`config.mk`:
```
export PLATFORM = asap7
export DESIGN_NAME = gl3_downscaler_nxm
export DESIGN_NICKNAME = d
export VERILOG_FILES = /design/src/rtl/gl3_video_pkg.sv /design/src/rtl/gl3_line_acc.sv /design/src/rtl/gl3_downscaler_nxm.sv
export SDC_FILE = /design/constraint.sdc
export NUM_CORES = 1
export LEC_CHECK = 0
export BUFFER_PORTS_ARGS = -buffer_cell BUFx4_ASAP7_75t_R
export CAP_MARGIN = 30
export CORE_AREA = 1 1 7.5 7.7
export CORNER = TC
export DETAILED_ROUTE_END_ITERATION = 6
export DIE_AREA = 0 0 8.5 8.7
export PLACE_DENSITY_LB_ADDON = 0.1
export SETUP_SLACK_MARGIN = 20.0
export SLEW_MARGIN = 25
export SYNTH_ARGS = -nofsm -noshare
export SYNTH_HDL_FRONTEND = slang
export SYNTH_SLANG_ARGS = --single-unit
```
`constraint.sdc`:
```
# times in ps, capacitances in fF
create_clock -name clk -period 400 [get_ports clk]
set_clock_uncertainty 15 [all_clocks]
set_input_delay 60 -clock clk [delete_from_list [all_inputs] [get_ports clk]]
set_output_delay 60 -clock clk [all_outputs]
set_load 2 [all_outputs]
```
`src/rtl/gl3_video_pkg.sv`:
```
// Shared types and width helpers for the gl3 video scaling blocks.
// Imported by the downscaler top and its line accumulator.
package gl3_video_pkg;

    typedef enum logic {
        GL3_DECIMATE = 1'b0,
        GL3_AVERAGE  = 1'b1
    } gl3_mode_e;

    function automatic int gl3_acc_width(
        input int d_width,
        input int h_log2,
        input int v_log2
    );
        return d_width + h_log2 + v_log2;
    endfunction

    function automatic int gl3_max1(input int v);
        return (v > 0) ? v : 1;
    endfunction

endpackage

```
`src/rtl/gl3_line_acc.sv`:
```
// Per-column vertical accumulator: combinational read, synchronous write.
// The sum port is the read-modify-write result written back on wr_en.
module gl3_line_acc #(
    parameter int DEPTH   = 1024,
    parameter int A_WIDTH = 10,
    parameter int S_WIDTH = 10
) (
    input  logic               clk,
    input  logic               wr_en,
    input  logic               init,
    input  logic [A_WIDTH-1:0] addr,
    input  logic [S_WIDTH-1:0] add_val,
    output logic [S_WIDTH-1:0] sum
);

    logic [S_WIDTH-1:0] mem_q [DEPTH];
    logic [S_WIDTH-1:0] rd_data;

    // init discards stale contents, so the array never needs a reset
    always_comb begin
        rd_data = '0;
        if (!init && (32'(addr) < DEPTH)) begin
            rd_data = mem_q[addr];
        end
        sum = rd_data + add_val;
    end

    always_ff @(posedge clk) begin
        if (wr_en) begin
            mem_q[addr] <= sum;
        end
    end

endmodule

```
`src/rtl/gl3_downscaler_nxm.sv`:
```
// Streaming H x V downscaler with decimate or block-average output.
// Blocks close every H pixels or on end of line; the V-th line emits.
module gl3_downscaler_nxm
    import gl3_video_pkg::*;
#(
    parameter int        D_WIDTH   = 8,
    parameter int        H_LOG2    = 1,
    parameter int        V_LOG2    = 1,
    parameter int        MAX_OUT_W = 1024,
    parameter gl3_mode_e MODE      = GL3_DECIMATE
) (
    input  logic               clk,
    input  logic               rst,
    input  logic [D_WIDTH-1:0] up_data,
    input  logic               up_valid,
    input  logic               up_tlast,
    input  logic               up_tuser,
    output logic               up_ready,
    output logic [D_WIDTH-1:0] down_data,
    output logic               down_valid,
    output logic               down_tlast,
    output logic               down_tuser,
    input  logic               down_ready,
    output logic               err_ovf
);

    localparam int PW = gl3_max1(H_LOG2);
    localparam int LW = gl3_max1(V_LOG2);
    localparam int CW = $clog2(MAX_OUT_W) + 1;
    localparam int AW = gl3_max1($clog2(MAX_OUT_W));
    localparam int HW = D_WIDTH + H_LOG2;
    localparam int SW = gl3_acc_width(D_WIDTH, H_LOG2, V_LOG2);
    localparam int SH = H_LOG2 + V_LOG2;

    localparam logic [PW-1:0] PX_LAST = PW'((1 << H_LOG2) - 1);
    localparam logic [LW-1:0] LN_LAST = LW'((1 << V_LOG2) - 1);
    localparam logic [CW-1:0] COL_MAX = CW'(MAX_OUT_W);

    logic [PW-1:0]      px_cnt_q, px_cnt_d, px_cur;
    logic [LW-1:0]      ln_cnt_q, ln_cnt_d, ln_cur;
    logic [CW-1:0]      col_q, col_d, col_cur;
    logic [HW-1:0]      h_acc_q, h_acc_d, h_acc_cur;
    logic               pend_q, pend_d, pend_cur;
    logic [D_WIDTH-1:0] data_q, data_d;
    logic               valid_q, valid_d;
    logic               last_q, last_d;
    logic               user_q, user_d;
    logic               err_q, err_d;

    logic               accept;
    logic               close;
    logic               emit;
    logic               in_range;
    logic               buf_init;
    logic               buf_we;
    logic [SW-1:0]      add_val;
    logic [SW-1:0]      blk_sum;
    logic [D_WIDTH-1:0] avg_val;

    assign up_ready   = ~valid_q | down_ready;
    assign down_data  = data_q;
    assign down_valid = valid_q;
    assign down_tlast = last_q;
    assign down_tuser = user_q;
    assign err_ovf    = err_q;

    // A start-of-frame beat is processed as if all counters were zero
    always_comb begin
        accept    = up_valid & up_ready;
        px_cur    = up_tuser ? '0 : px_cnt_q;
        ln_cur    = up_tuser ? '0 : ln_cnt_q;
        col_cur   = up_tuser ? '0 : col_q;
        h_acc_cur = up_tuser ? '0 : h_acc_q;
        pend_cur  = pend_q | (accept & up_tuser);
        close     = (px_cur == PX_LAST) | up_tlast;
        in_range  = col_cur < COL_MAX;
        emit      = accept & close & (ln_cur == LN_LAST);
        add_val   = SW'(h_acc_cur) + SW'(up_data);
        buf_init  = (ln_cur == '0) | ~in_range;
        buf_we    = accept & close & in_range & (MODE == GL3_AVERAGE);
        avg_val   = D_WIDTH'(blk_sum >> SH);
    end

    gl3_line_acc #(
        .DEPTH   (MAX_OUT_W),
        .A_WIDTH (AW),
        .S_WIDTH (SW)
    ) u_line_acc (
        .clk     (clk),
        .wr_en   (buf_we),
        .init    (buf_init),
        .addr    (col_cur[AW-1:0]),
        .add_val (add_val),
        .sum     (blk_sum)
    );

    always_comb begin
        px_cnt_d = px_cnt_q;
        ln_cnt_d = ln_cnt_q;
        col_d    = col_q;
        h_acc_d  = h_acc_q;
        pend_d   = pend_cur & ~emit;
        err_d    = accept & close & ~in_range;
        if (accept) begin
            ln_cnt_d = ln_cur;
            if (close) begin
                px_cnt_d = '0;
                h_acc_d  = '0;
                // saturate so an overlong line keeps reporting overflow
                col_d    = (col_cur >= COL_MAX) ? col_cur : col_cur + CW'(1);
            end else begin
                px_cnt_d = px_cur + PW'(1);
                h_acc_d  = add_val[HW-1:0];
                col_d    = col_cur;
            end
            if (up_tlast) begin
                col_d    = '0;
                ln_cnt_d = (ln_cur == LN_LAST) ? '0 : ln_cur + LW'(1);
            end
        end
    end

    always_comb begin
        data_d  = data_q;
        valid_d = valid_q;
        last_d  = last_q;
        user_d  = user_q;
        if (emit) begin
            valid_d = 1'b1;
            data_d  = (MODE == GL3_AVERAGE) ? avg_val : up_data;
            last_d  = up_tlast;
            user_d  = pend_cur;
        end else if (down_ready) begin
            valid_d = 1'b0;
        end
    end

    always_ff @(posedge clk or negedge rst) begin
        if (!rst) begin
            px_cnt_q <= '0;
            ln_cnt_q <= '0;
            col_q    <= '0;
            h_acc_q  <= '0;
            pend_q   <= 1'b0;
            data_q   <= '0;
            valid_q  <= 1'b0;
            last_q   <= 1'b0;
            user_q   <= 1'b0;
            err_q    <= 1'b0;
        end else begin
            px_cnt_q <= px_cnt_d;
            ln_cnt_q <= ln_cnt_d;
            col_q    <= col_d;
            h_acc_q  <= h_acc_d;
            pend_q   <= pend_d;
            data_q   <= data_d;
            valid_q  <= valid_d;
            last_q   <= last_d;
            user_q   <= user_d;
            err_q    <= err_d;
        end
    end

endmodule

```
# After elaboration in Yosys (flattened, before gate mapping)
# Index checks and enable logic that the tools add are counted.
# word_totals
wordCells,38
ff_bits,26
# op_classes
reduce_logical,1
add_sub_neg,3
mux,11
n_bitwise,12
order_cmp,2
# op_table
op,n
11-bit two-way mux,4
"11-bit by 1-bit adder with 11-bit output, second input constant",1
"11-bit >= comparator, second input constant",1
"11-bit < comparator, second input constant",1
1-bit two-way mux,7
1-bit bitwise AND,6
1-bit NOT,3
1-bit OR,3
"1-bit adder, second input constant",2
2-bit nonzero test,1

# Logic depth before layout (Yosys ltp)
# Gate-level depths: netlist of run 1.
# depth
word_depth,7
depth_mapped,6
depth_no_buf,4

# Least setup slack after synthesis of run 1
# OpenSTA, ideal clock, no wires.
# synth_timing
kind,register -> register
startpoint,reg px_cnt_q
endpoint,reg col_q[1]
setup_slack_ps,140.6
path_buffers,2
arrival_ps,215.8
path_stages_with_launch,7
t_required_ps,356.4
setup_ps,28.6
path_cell_list,DFFASRHQNx1 BUFx2 OR2x2 AO21x1 BUFx3 OR5x1 OAI21x1
# synth_via
elab_chain_cells,4
# synth_lines
item,line_no,text
start: declaration,gl3_downscaler_nxm.sv:39,"logic [PW-1:0] px_cnt_q, px_cnt_d, px_cur;"
start signal: assignment,gl3_downscaler_nxm.sv:151,px_cnt_q <= px_cnt_d;
1-bit two-way mux,gl3_downscaler_nxm.sv:70,px_cur = up_tuser ? '0 : px_cnt_q;
1-bit OR,gl3_downscaler_nxm.sv:75,close = (px_cur == PX_LAST) | up_tlast;
11-bit two-way mux,gl3_downscaler_nxm.sv:106,if (close) begin
11-bit two-way mux,gl3_downscaler_nxm.sv:116,if (up_tlast) begin
end signal: assignment,gl3_downscaler_nxm.sv:153,col_q <= col_d;
end: declaration,gl3_downscaler_nxm.sv:41,"logic [CW-1:0] col_q, col_d, col_cur;"
# Every way passes these cells.
# A chain may end at the register's enable or synchronous reset.

# Final worst setup path of run 1
# Same ends and word-level chain as after synthesis.

==> run_results.csv, run 1 <==
group,metric,value,unit
yosys,synth_comb_area_leader,"compound AO/OA/AOI/OAI gates",
floorplanning,chipHeight,8.70,µm
grt,first_global_vias,1487,
grt,grt.overflow.total,0,
floorplanning,start_util,53.8,%
cts,cts_tree,"done",
floorplanning,core_area,41.6,µm²
cts,clockBufferDepth,2,
pwr,swShare,34.9,%
final_layout,diodes,0,
detailed_routing,avgRoutedWirePerCell,1.57,µm
timing,hold_viol,0,
pwr,leakagePower,18.3,nW
yosys,ys.warnings.count,1,
timing,rsz0062_at_grt,"no",
timing,slew_headroom,72.7,%
worst_setup_path,critical_path.max_fanout,8,
yosys,async_flop_share,100,%
worst_setup_path,rrSetupSlack,120,ps
yosys,synth_area_leaders,"DFFASRHQNx1 (44%), OA21x2 (6.8%), NAND2x1 (4.7%)",
grt,grtUsagem2,15.6,%
grt,grt_first_pass_wirelength,664,µm
timing,fin_crit_sh,69.9,%
yosys,ys_ff_latch,26,
timing,slew_viol_final,0,
worst_setup_path,reg2reg_depth,4,
worst_setup_path,worst-setup-path-type,"reg -> reg",
floorplanning,design.die.area,74.0,µm²
yosys,ys_types,31,
final_layout,area_delta_synth_final,20.6,%
cts,clk_latency,51,ps
worst_setup_path,r2r-start,"px_cnt_q",
detailed_routing,via_count,1610,
yosys,synth_top_cell_by_area,"DFFASRHQNx1",
floorplanning,num_io_pins,27,
pwr,internal_power,0.147,mW
pwr,p_clk_share,14.6,%
detailed_routing,drt-total-wl,401,µm
status,outcome,"completed",
pwr,power.switching,0.0787,mW
pwr,p_seq_share,44.6,%
placement,dp_hpwl,302,µm
final_layout,drive_gt1_share,30.9,%
yosys,seq_area_frac_synth,44.0,%
cts,cts.sinks,26,
worst_setup_path,rr_endpoint,"col_q[1]",
cts,cts_htree_levels,1,
timing,fin_crit,280,ps
grt,track_usage,6.93,%
detailed_routing,postRouteAntennaNets,0,
worst_setup_path,setup.worst_path.start_class,"flip-flop",
yosys,synthAdderAreaFrac,0,%
grt,grt.m3_usage,14.3,%
placement,gp_congestion,0.505,
yosys,synth_top_flop_cell,"DFFASRHQNx1",
cts,cts_resized,0,
yosys,synth_top_area_share,44.0,%
detailed_routing,dr.pass1.iters,3,
worst_setup_path,cp-end-kind,"flip-flop",
timing,max_freq,3580,MHz
final_layout,fillers,213,
cts,root_buffer,"BUFx2",
yosys,synthCells,162,
cts,numCtsBuffers,3,
placement,dp.cells,250,
yosys,netlist_area,22.4,µm²
detailed_routing,viasPerCell,6.31,
detailed_routing,drt_iter0_drc,23,
yosys,synth_compound_area_share,24.7,%
floorplanning,fp.dieW,8.50,µm
floorplanning,std_cell_rows,24,
pwr,p_per_area,8340,mW/mm²
worst_setup_path,crit_required,417,ps
final_layout,fin_cells,255,
grt,grt_busiest_layer,"M2",
yosys,synth_xor_area_share,0.716,%
grt,use_m4,1.57,%
pwr,vdd_drop_max,1.77,mV
run,maxCapViolCount,0,
grt,grt_max_degree,27,
final_layout,nets,222,
timing,setup_viol_count_final,0,
worst_setup_path,arrival,297,ps
cts,clk_pin_slew,46,ps
detailed_routing,drc_errors,0,
timing,tightest_slew,87.3,ps
yosys,yosysMostFrequentCell,"DFFASRHQNx1",
pwr,power_frac_comb,40.8,%
yosys,avgSynthCellArea,0.138,µm²
hold_path,min_path_type,"in -> async",
timing,setup_tns,0,ps
placement,portBuffers,26,
final_layout,fin_util,64.9,%
yosys,synth_top_cells_by_count,"DFFASRHQNx1 (26), INVx1 (23), OA21x2 (15), NAND2x1 (12)",
yosys,synthSimpleGateAreaFrac,21.9,%
==> sequential cells by signal, summed over array words and instances (netlist names) <==
register / count
down_tuser: 1
down_valid: 1
col_q: 11
err_ovf: 1
ln_cnt_q: 1
px_cnt_q: 1
down_data: 8
pend_q: 1
down_tlast: 1
==> layout by cell type, fill, tap and decap left out, types with 4 or more instances in the layout <==
master	n
DFFASRHQNx1	26
OA21x2	15
INVx1	23
BUFx4	26
OR3x1	7
NOR2x1	10
TIEHIx1	26
OAI21x1	4
NAND2x1	12
OR4x1	4
OR2x2	8
BUFx2	4
AO21x1	10
==> metal layers <==
layer	vias up	routed length, µm	share of wire [%]
M7	-	0	0
M5	0	17	4.2
M3	93	208	52
M4	23	34	8.5
M1	613	-	-
M2	881	140	35
M6	0	0	0
==> layout make-up <==
| class | instances | area (µm²) | area share, % |
|---|---|---|---|
| tap | 48 | 1.40 | 5.18 |
| multi-input combinational | 101 | 10.6 | 39.2 |
| timing repair buffer | 27 | 2.73 | 10.1 |
| tie | 26 | 1.14 | 4.21 |
| inverter | 23 | 1.01 | 3.72 |
| sequential | 26 | 9.86 | 36.5 |
| clock buffer | 3 | 0.219 | 0.809 |
| clock inverter | 1 | 0.0729 | 0.270 |
==> metrics by stage <==
stage                     power, mW  worst slack (ps)  hold slack (ps)  area [µm²]
final                         0.225               120             10.1        27.0
after global routing          0.234               115             10.3        27.0
after CTS                     0.228               121             10.3        27.0
after detailed placement      0.196               112             48.8        26.7
after global placement        0.194               112             48.2        26.7
after floorplan               0.162               141             23.8        23.5
==> cells by family after synthesis <==
family	count (synthesis)
AND/OR/NAND/NOR	53
XOR/XNOR	1
other	1
flip-flops	26
buffers and inverters	34
AO/OA/AOI/OAI	47
==> power groups by stage <==
stage          clock network (mW)  registers [mW]  logic, mW
5_1_grt                    0.0353           0.102     0.0970
2_1_floorplan                   0           0.100     0.0617
3_3_place_gp                    0           0.103     0.0914
4_1_cts                    0.0339           0.101     0.0930
3_5_place_dp                    0           0.103     0.0926
6_report                   0.0328           0.101     0.0920
==> critical path, cell delays in order, from the launching register on <==
cell and delay [ps]:
DFFASRHQNx1 96, OR2x2 39, AO21x1 43, OR5x1 57, OAI21x1 10
==> how the worst max path moves through the flow <==
stage               slack, ps  startpoint  cells past startpoint   endpoint
finish                    120    px_cnt_q                      4   col_q[1]
global route              115    px_cnt_q                      4   col_q[1]
CTS                       121    px_cnt_q                      4   col_q[1]
detailed placement        112    up_tuser                      5  col_q[10]
global placement          112    up_tuser                      5   col_q[7]
floorplan                 141    px_cnt_q                      6   col_q[1]
==> what timing repair did <==
| item | 4_1_cts | 5_1_grt |
|---|---|---|
| setup buffers | 0 | 0 |
| endpoints found under the hold margin | 26 | 0 |
| hold buffers | 1 | 0 |
| setup endpoints to repair | 0 | 0 |
Power figures use the tool's default switching activity.
==> run 2, diff against run 1 <==
--- a/config.mk
+++ b/config.mk
@@ -7,10 +7,10 @@
 export LEC_CHECK = 0
 export BUFFER_PORTS_ARGS = -buffer_cell BUFx4_ASAP7_75t_R
 export CAP_MARGIN = 30
-export CORE_AREA = 1 1 7.5 7.7
+export CORE_AREA = 1 1 7.8 8
 export CORNER = TC
 export DETAILED_ROUTE_END_ITERATION = 6
-export DIE_AREA = 0 0 8.5 8.7
+export DIE_AREA = 0 0 8.8 9
 export PLACE_DENSITY_LB_ADDON = 0.1
 export SETUP_SLACK_MARGIN = 20.0
 export SLEW_MARGIN = 25
==> constraint.sdc (replaced) <==
# times in ps, capacitances in fF
create_clock -name clk -period 228 [get_ports clk]
set_clock_uncertainty 15 [all_clocks]
set_input_delay 34.2 -clock clk [delete_from_list [all_inputs] [get_ports clk]]
set_output_delay 34.2 -clock clk [all_outputs]
set_load 2 [all_outputs]
==> run 2 against run 1 <==
Effect of this change:
- the flow now finishes with violations (setup timing)
- total power up 120%
- sequential cell count unchanged
- routed wire length up 32%
- register-to-register slack worse by 150 ps
- cell area grew 26%
- non-clock buffer count rose by 66
- clock power is 80% higher
- largest cell class unchanged
- largest power group is now combinational cells
==> run_results.csv, run 2 (synthesis results as in run 1) <==
group,metric,value,unit
detailed_routing,viasPerCell,6.07,
final_layout,drive_gt1_share,50.7,%
worst_setup_path,r2r-start,"col_q[0]",
grt,grt_first_pass_wirelength,864,µm
floorplanning,start_util,49.2,%
timing,setup_tns,-272,ps
detailed_routing,postRouteAntennaNets,0,
detailed_routing,wl_m3,290,µm
pwr,leakagePower,29.6,nW
final_layout,design_area,34.0,µm²
timing,fin_crit_sh,112,%
cts,cts_tree,"done",
pwr,vdd_drop_max,3.61,mV
floorplanning,std_cell_rows,25,
detailed_routing,drt-total-wl,531,µm
detailed_routing,avgRoutedWirePerCell,1.64,µm
timing,hold_viol,0,
worst_setup_path,worst-setup-path-type,"reg -> reg",
floorplanning,num_io_pins,27,
timing,slew_viol_final,0,
pwr,p_clk_share,11.9,%
placement,portBuffers,26,
cts,clk_latency,51,ps
detailed_routing,via_count,1967,
worst_setup_path,cp_slowest_cell,"DFFASRHQNx1",
grt,track_usage,8.62,%
placement,dp.cells,284,
timing,tightest_slew,117,ps
placement,dp_hpwl,353,µm
timing,setup_viol_count_final,24,
run,maxCapViolCount,0,
cts,cts_htree_levels,1,
detailed_routing,drt-m2-wl,181,µm
final_layout,final_cell_mix,"BUFx3 (48), DFFASRHQNx1 (26), TIEHIx1 (26)",
hold_path,min_from,"up_valid",
cts,root_buffer,"BUFx2",
status,failed_checks,"setup timing",
floorplanning,fp.dieW,8.80,µm
timing,slew_headroom,63.5,%
worst_setup_path,max_stage_delay,75,ps
hold_path,holdPathEnd,"col_q[4]",
worst_setup_path,critical_path.max_fanout,3,
final_layout,nets,289,
floorplanning,design.die.area,79.2,µm²
final_layout,diodes,0,
final_layout,fin_cells,324,
hold_path,hold_path_depth,3,
cts,numCtsBuffers,3,
worst_setup_path,rrSetupSlack,-28,ps
pwr,p_total,0.494,mW
cts,clk_pin_slew,47,ps
worst_setup_path,arrival,278,ps
final_layout,largest_reg_flops,11,
detailed_routing,drt_iter0_drc,69,
worst_setup_path,reg2reg_depth,4,
grt,grt.overflow.total,0,
pwr,power_frac_comb,53.8,%
hold_path,min_path_type,"in -> reg",
cts,cts.sinks,26,
worst_setup_path,rr_endpoint,"col_q[10]",
placement,post-place-ws,-22.8,ps
pwr,p_per_area,14500,mW/mm²
pwr,swShare,34.3,%
floorplanning,core_area,45.6,µm²
pwr,power.switching,0.169,mW
timing,fin_crit,256,ps
final_layout,final_common_cell,"BUFx3",
placement,gp_congestion,0.521,
worst_setup_path,cp-end-kind,"flip-flop",
cts,clockBufferDepth,2,
pwr,internal_power,0.325,mW
grt,first_global_vias,1903,
status,outcome,"finished, violations left",
timing,max_freq,3900,MHz
final_layout,registers.top_by_ff_count,"col_q",
worst_setup_path,cp_cell_sequence,"OR5x1 -> OR3x1 -> OR4x1 -> NAND2x1",
worst_setup_path,setup.worst_path.start_class,"flip-flop",
pwr,p_seq_share,34.3,%
placement,placed_area,29.7,µm²
final_layout,fillers,244,
floorplanning,chipHeight,9,µm
worst_setup_path,crit_required,250,ps
detailed_routing,drc_errors,0,
detailed_routing,m4WireLength,45,µm
final_layout,area_delta_synth_final,52.0,%
detailed_routing,dr.pass1.iters,3,
worst_setup_path,worstSetupStartpoint,"col_q[0]",
timing,worst_slack,-28.4,ps
timing,rsz0062_at_grt,"yes",
grt,grt_max_degree,27,
-- run 2: changes by cell type in the layout (fill, tap and decap cells not counted) --
cell / change
BUFx3: +48
AND2x2: -2
BUFx4f: +11
BUFx6f: +10
BUFx4: -13
AND2x4: +2
INVx3: +1
INVx1: -1
OA21x2: +1
NAND2x2: +6
NAND2x1: -6
AO21x2: +1
BUFx2: +10
AO21x1: -1
-- run 2: metrics by stage --
step                      hold WS (ps)  util (%)
after detailed placement          33.3      65.2
after global routing              1.80      74.7
after CTS                         3.42      72.2
final                             4.11      74.7
after global placement            33.1      65.2
after floorplan                  -1.96         -
-- run 2: final cells by class --
type                    instances  area [µm²]  area share, %
multi-input cells             102        11.2           32.9
flip-flops and latches         26        9.86           29.0
repair buffers                 93        9.07           26.6
well taps                      50        1.46           4.28
tie cells                      26        1.14           3.34
inverters                      23        1.04           3.04
clock buffers                   3       0.219          0.643
clock inverters                 1      0.0729          0.214
-- run 2: metal layers --
| metal | vias to the layer above | GRT usage [%] | part of all wire, % |
|---|---|---|---|
| M3 | 117 | 19.0 | 55 |
| M5 | 0 | 1.91 | 2.6 |
| M1 | 749 | - | - |
| M7 | - | 0 | 0 |
| M2 | 1082 | 18.6 | 34 |
| M4 | 19 | 2.08 | 8.5 |
| M6 | 0 | 0 | 0 |
-- run 2: worst max-delay path by stage --
| stage | endpoint | cells past startpoint |
|---|---|---|
| 6_report | col_q[10] | 4 |
| 3_5_place_dp | col_q[10] | 5 |
| 4_1_cts | col_q[10] | 4 |
| 5_1_grt | col_q[10] | 4 |
| 2_1_floorplan | col_q[7] | 4 |
| 3_3_place_gp | col_q[10] | 5 |
-- run 2: critical path, delay by kind of cell (launching register included) --
family | cells | cell delay (ps)
DFF | 1 | 75
and+or+nand+nor | 4 | 151
-- run 2: power groups by stage --
stage / sequential, mW / clock [mW] / combinational, mW
global route: 0.171 / 0.0628 / 0.276
CTS: 0.169 / 0.0589 / 0.238
global placement: 0.176 / 0 / 0.182
floorplan: 0.176 / 0 / 0.114
detailed placement: 0.177 / 0 / 0.185
finish: 0.169 / 0.0589 / 0.266
-- run 2: timing repair --
item	in CTS	in global routing
endpoints found under the hold margin	35	0
hold buffers	11	0
gates cloned	2	0
pin swaps	16	15
gates resized for setup	23	11
setup endpoints to repair	35	39
setup buffers	16	7
==> run 3, diff against run 2 <==
--- a/config.mk
+++ b/config.mk
@@ -5,12 +5,12 @@
 export SDC_FILE = /design/constraint.sdc
 export NUM_CORES = 1
 export LEC_CHECK = 0
-export BUFFER_PORTS_ARGS = -buffer_cell BUFx4_ASAP7_75t_R
 export CAP_MARGIN = 30
-export CORE_AREA = 1 1 7.8 8
+export CORE_AREA = 1 1 7.5 7.7
 export CORNER = TC
 export DETAILED_ROUTE_END_ITERATION = 6
-export DIE_AREA = 0 0 8.8 9
+export DIE_AREA = 0 0 8.5 8.7
+export DONT_BUFFER_PORTS = 1
 export PLACE_DENSITY_LB_ADDON = 0.1
 export SETUP_SLACK_MARGIN = 20.0
 export SLEW_MARGIN = 25
==> run 3 against run 2 <==
Effect of this change:
- the run ends with hold timing, setup timing unresolved
- count of clock-buffer cells in the layout is the same
- first-iteration DRC count shrank 64%
- routed wire length shrank 10%
- sequential cell count is the same
- sequential power is essentially flat
- cell area shrank 11%
- utilization shrank 1.9 points
- global-route usage is essentially flat
- combinational power shrank 42%
- die area shrank 6.6%
- critical path depth is the same
- total power shrank 23%
- critical path type unchanged
- largest cell class unchanged
==> run_results.csv, run 3 (synthesis results as in run 1) <==
group,metric,value,unit
status,outcome,"finished, violations left",
status,failed_checks,"hold timing, setup timing",
grt,first_global_vias,1783,
final_layout,multiInputGateArea,11.1,µm²
detailed_routing,avgRoutedWirePerCell,1.61,µm
final_layout,drive_gt1_share,43.1,%
placement,dp.cells,251,
hold_path,hold_path_depth,1,
worst_setup_path,arrival,270,ps
grt,grtUsagem2,17.9,%
pwr,vdd_drop_max,4.19,mV
final_layout,fin_cells,296,
timing,holdWs,-37.7,ps
worst_setup_path,critPathTopFamily,"simple AND/OR/NAND/NOR gates",
timing,max_freq,4080,MHz
final_layout,final_common_cell,"BUFx2",
final_layout,fin_util,72.8,%
grt,grt_max_degree,27,
worst_setup_path,crit_required,252,ps
placement,portBuffers,0,
grt,grt.m3_usage,18.8,%
cts,cts_htree_levels,1,
worst_setup_path,cp_cell_sequence,"OR5x1 -> OR3x1 -> OR4x1 -> NAND2x1",
timing,setup_tns,-105,ps
placement,gp_congestion,0.505,
cts,cts_tree,"done",
floorplanning,core_area,41.6,µm²
timing,fin_crit,245,ps
cts,cts.sinks,26,
final_layout,diodes,0,
detailed_routing,via_count,1833,
placement,post-place-ws,-14.8,ps
timing,tightest_slew,112,ps
worst_setup_path,cp-end-kind,"flip-flop",
worst_setup_path,rrSetupSlack,-17,ps
grt,track_usage,8.63,%
pwr,leakagePower,23.1,nW
final_layout,largest_reg_flops,11,
final_layout,fillers,221,
worst_setup_path,reg2reg_depth,4,
detailed_routing,drt-total-wl,477,µm
grt,use_m4,2.16,%
hold_path,holdPathEnd,"ln_cnt_q",
timing,slew_viol_final,0,
cts,numCtsBuffers,3,
worst_setup_path,critical_path.max_fanout,3,
placement,dp_hpwl,326,µm
floorplanning,design.die.area,74.0,µm²
worst_setup_path,cp_slowest_cell,"DFFASRHQNx1",
worst_setup_path,r2r-start,"col_q[1]",
cts,clk_latency,51,ps
timing,setup_viol_count_final,12,
floorplanning,chipHeight,8.70,µm
detailed_routing,viasPerCell,6.19,
cts,clockBufferDepth,2,
detailed_routing,postRouteAntennaNets,0,
detailed_routing,dr.pass1.iters,3,
cts,clk_pin_slew,45,ps
timing,fin_crit_sh,108,%
timing,rsz0062_at_grt,"yes",
floorplanning,num_io_pins,27,
final_layout,area_delta_synth_final,35.3,%
final_layout,nets,263,
hold_path,min_from,"up_tlast",
pwr,p_total,0.381,mW
pwr,p_per_area,12600,mW/mm²
floorplanning,fp.dieW,8.50,µm
final_layout,registers.top_by_ff_count,"col_q",
timing,worst_slack,-17.4,ps
final_layout,final_cell_mix,"BUFx2 (37), BUFx3 (28), DFFASRHQNx1 (26), TIEHIx1 (26), INVx1 (22)",
hold_path,min_path_type,"in -> reg",
worst_setup_path,rr_endpoint,"col_q[10]",
cts,root_buffer,"BUFx2",
detailed_routing,drt_iter0_drc,25,
floorplanning,std_cell_rows,24,
run,maxCapViolCount,0,
cts,hold_buffers,34,
floorplanning,start_util,53.8,%
timing,slew_headroom,65.1,%
timing,hold_viol,6,
detailed_routing,drc_errors,0,
grt,grt.overflow.total,0,
worst_setup_path,max_stage_delay,73,ps
grt,grt_first_pass_wirelength,804,µm
worst_setup_path,worst-setup-path-type,"reg -> reg",
final_layout,ff_latch_area,9.86,µm²
worst_setup_path,path_buf_inv,0,
grt,grt_busiest_layer,"M3",
worst_setup_path,setup.worst_path.start_class,"flip-flop",
run 3: changes by cell type in the layout (fill, tap and decap cells not counted), sizes merged:
cell   previous run  this run
BUF              96        69
AO211             1         2
run 3: cell type report:
class,count,area share (%)
clock buffers,3,0.722
clock inverters,1,0.241
repair buffers,66,18.2
multi-input cells,103,36.5
tie cells,26,3.75
well taps,48,4.62
inverters,23,3.42
flip-flops and latches,26,32.5
run 3: per-layer routing:
metal | routed length (µm) | part of all wire [%] | vias to the layer above
M7 | 0 | 0 | -
M6 | 0 | 0 | 0
M5 | 21 | 4.4 | 0
M4 | 46 | 9.6 | 21
M3 | 252 | 53 | 131
M2 | 157 | 33 | 981
M1 | - | - | 700
run 3: timing repair:
action	CTS	global route
endpoints found under the setup margin	26	28
pin swaps	16	11
cloned	2	0
setup buffers	5	0
endpoints found under the hold margin	50	6
resized for setup	5	3
run 3: per-stage QoR:
step | area (µm²) | hold WS, ps
after floorplan | 24.0 | -1.96
after global placement | 26.4 | -1.42
after detailed placement | 26.4 | -1.42
after CTS | 30.3 | -37.4
after global routing | 30.3 | -39.6
final | 30.3 | -37.7
run 3: worst max path at each step:
stage | start | end | slack [ps] | depth (start not counted)
finish | col_q[1] | col_q[10] | -17 | 4
global route | col_q[1] | col_q[8] | -26 | 4
CTS | col_q[1] | col_q[8] | -17 | 4
detailed placement | col_q[1] | col_q[10] | -15 | 4
global placement | col_q[1] | col_q[10] | -14 | 4
floorplan | col_q[2] | col_q[7] | -24 | 4
run 3: where the power goes:
group          switching [mW]  leakage, nW  total, mW  internal [mW]
sequential             0.0208         4.31      0.171          0.150
clock                  0.0413        0.281     0.0569         0.0156
combinational          0.0771         18.5      0.153         0.0761
run 3: worst register-to-register path, delay by kind of cell (launching register included):
| family | cells | stage delay, ps |
|---|---|---|
| simple gates | 4 | 146 |
| flops | 1 | 73 |
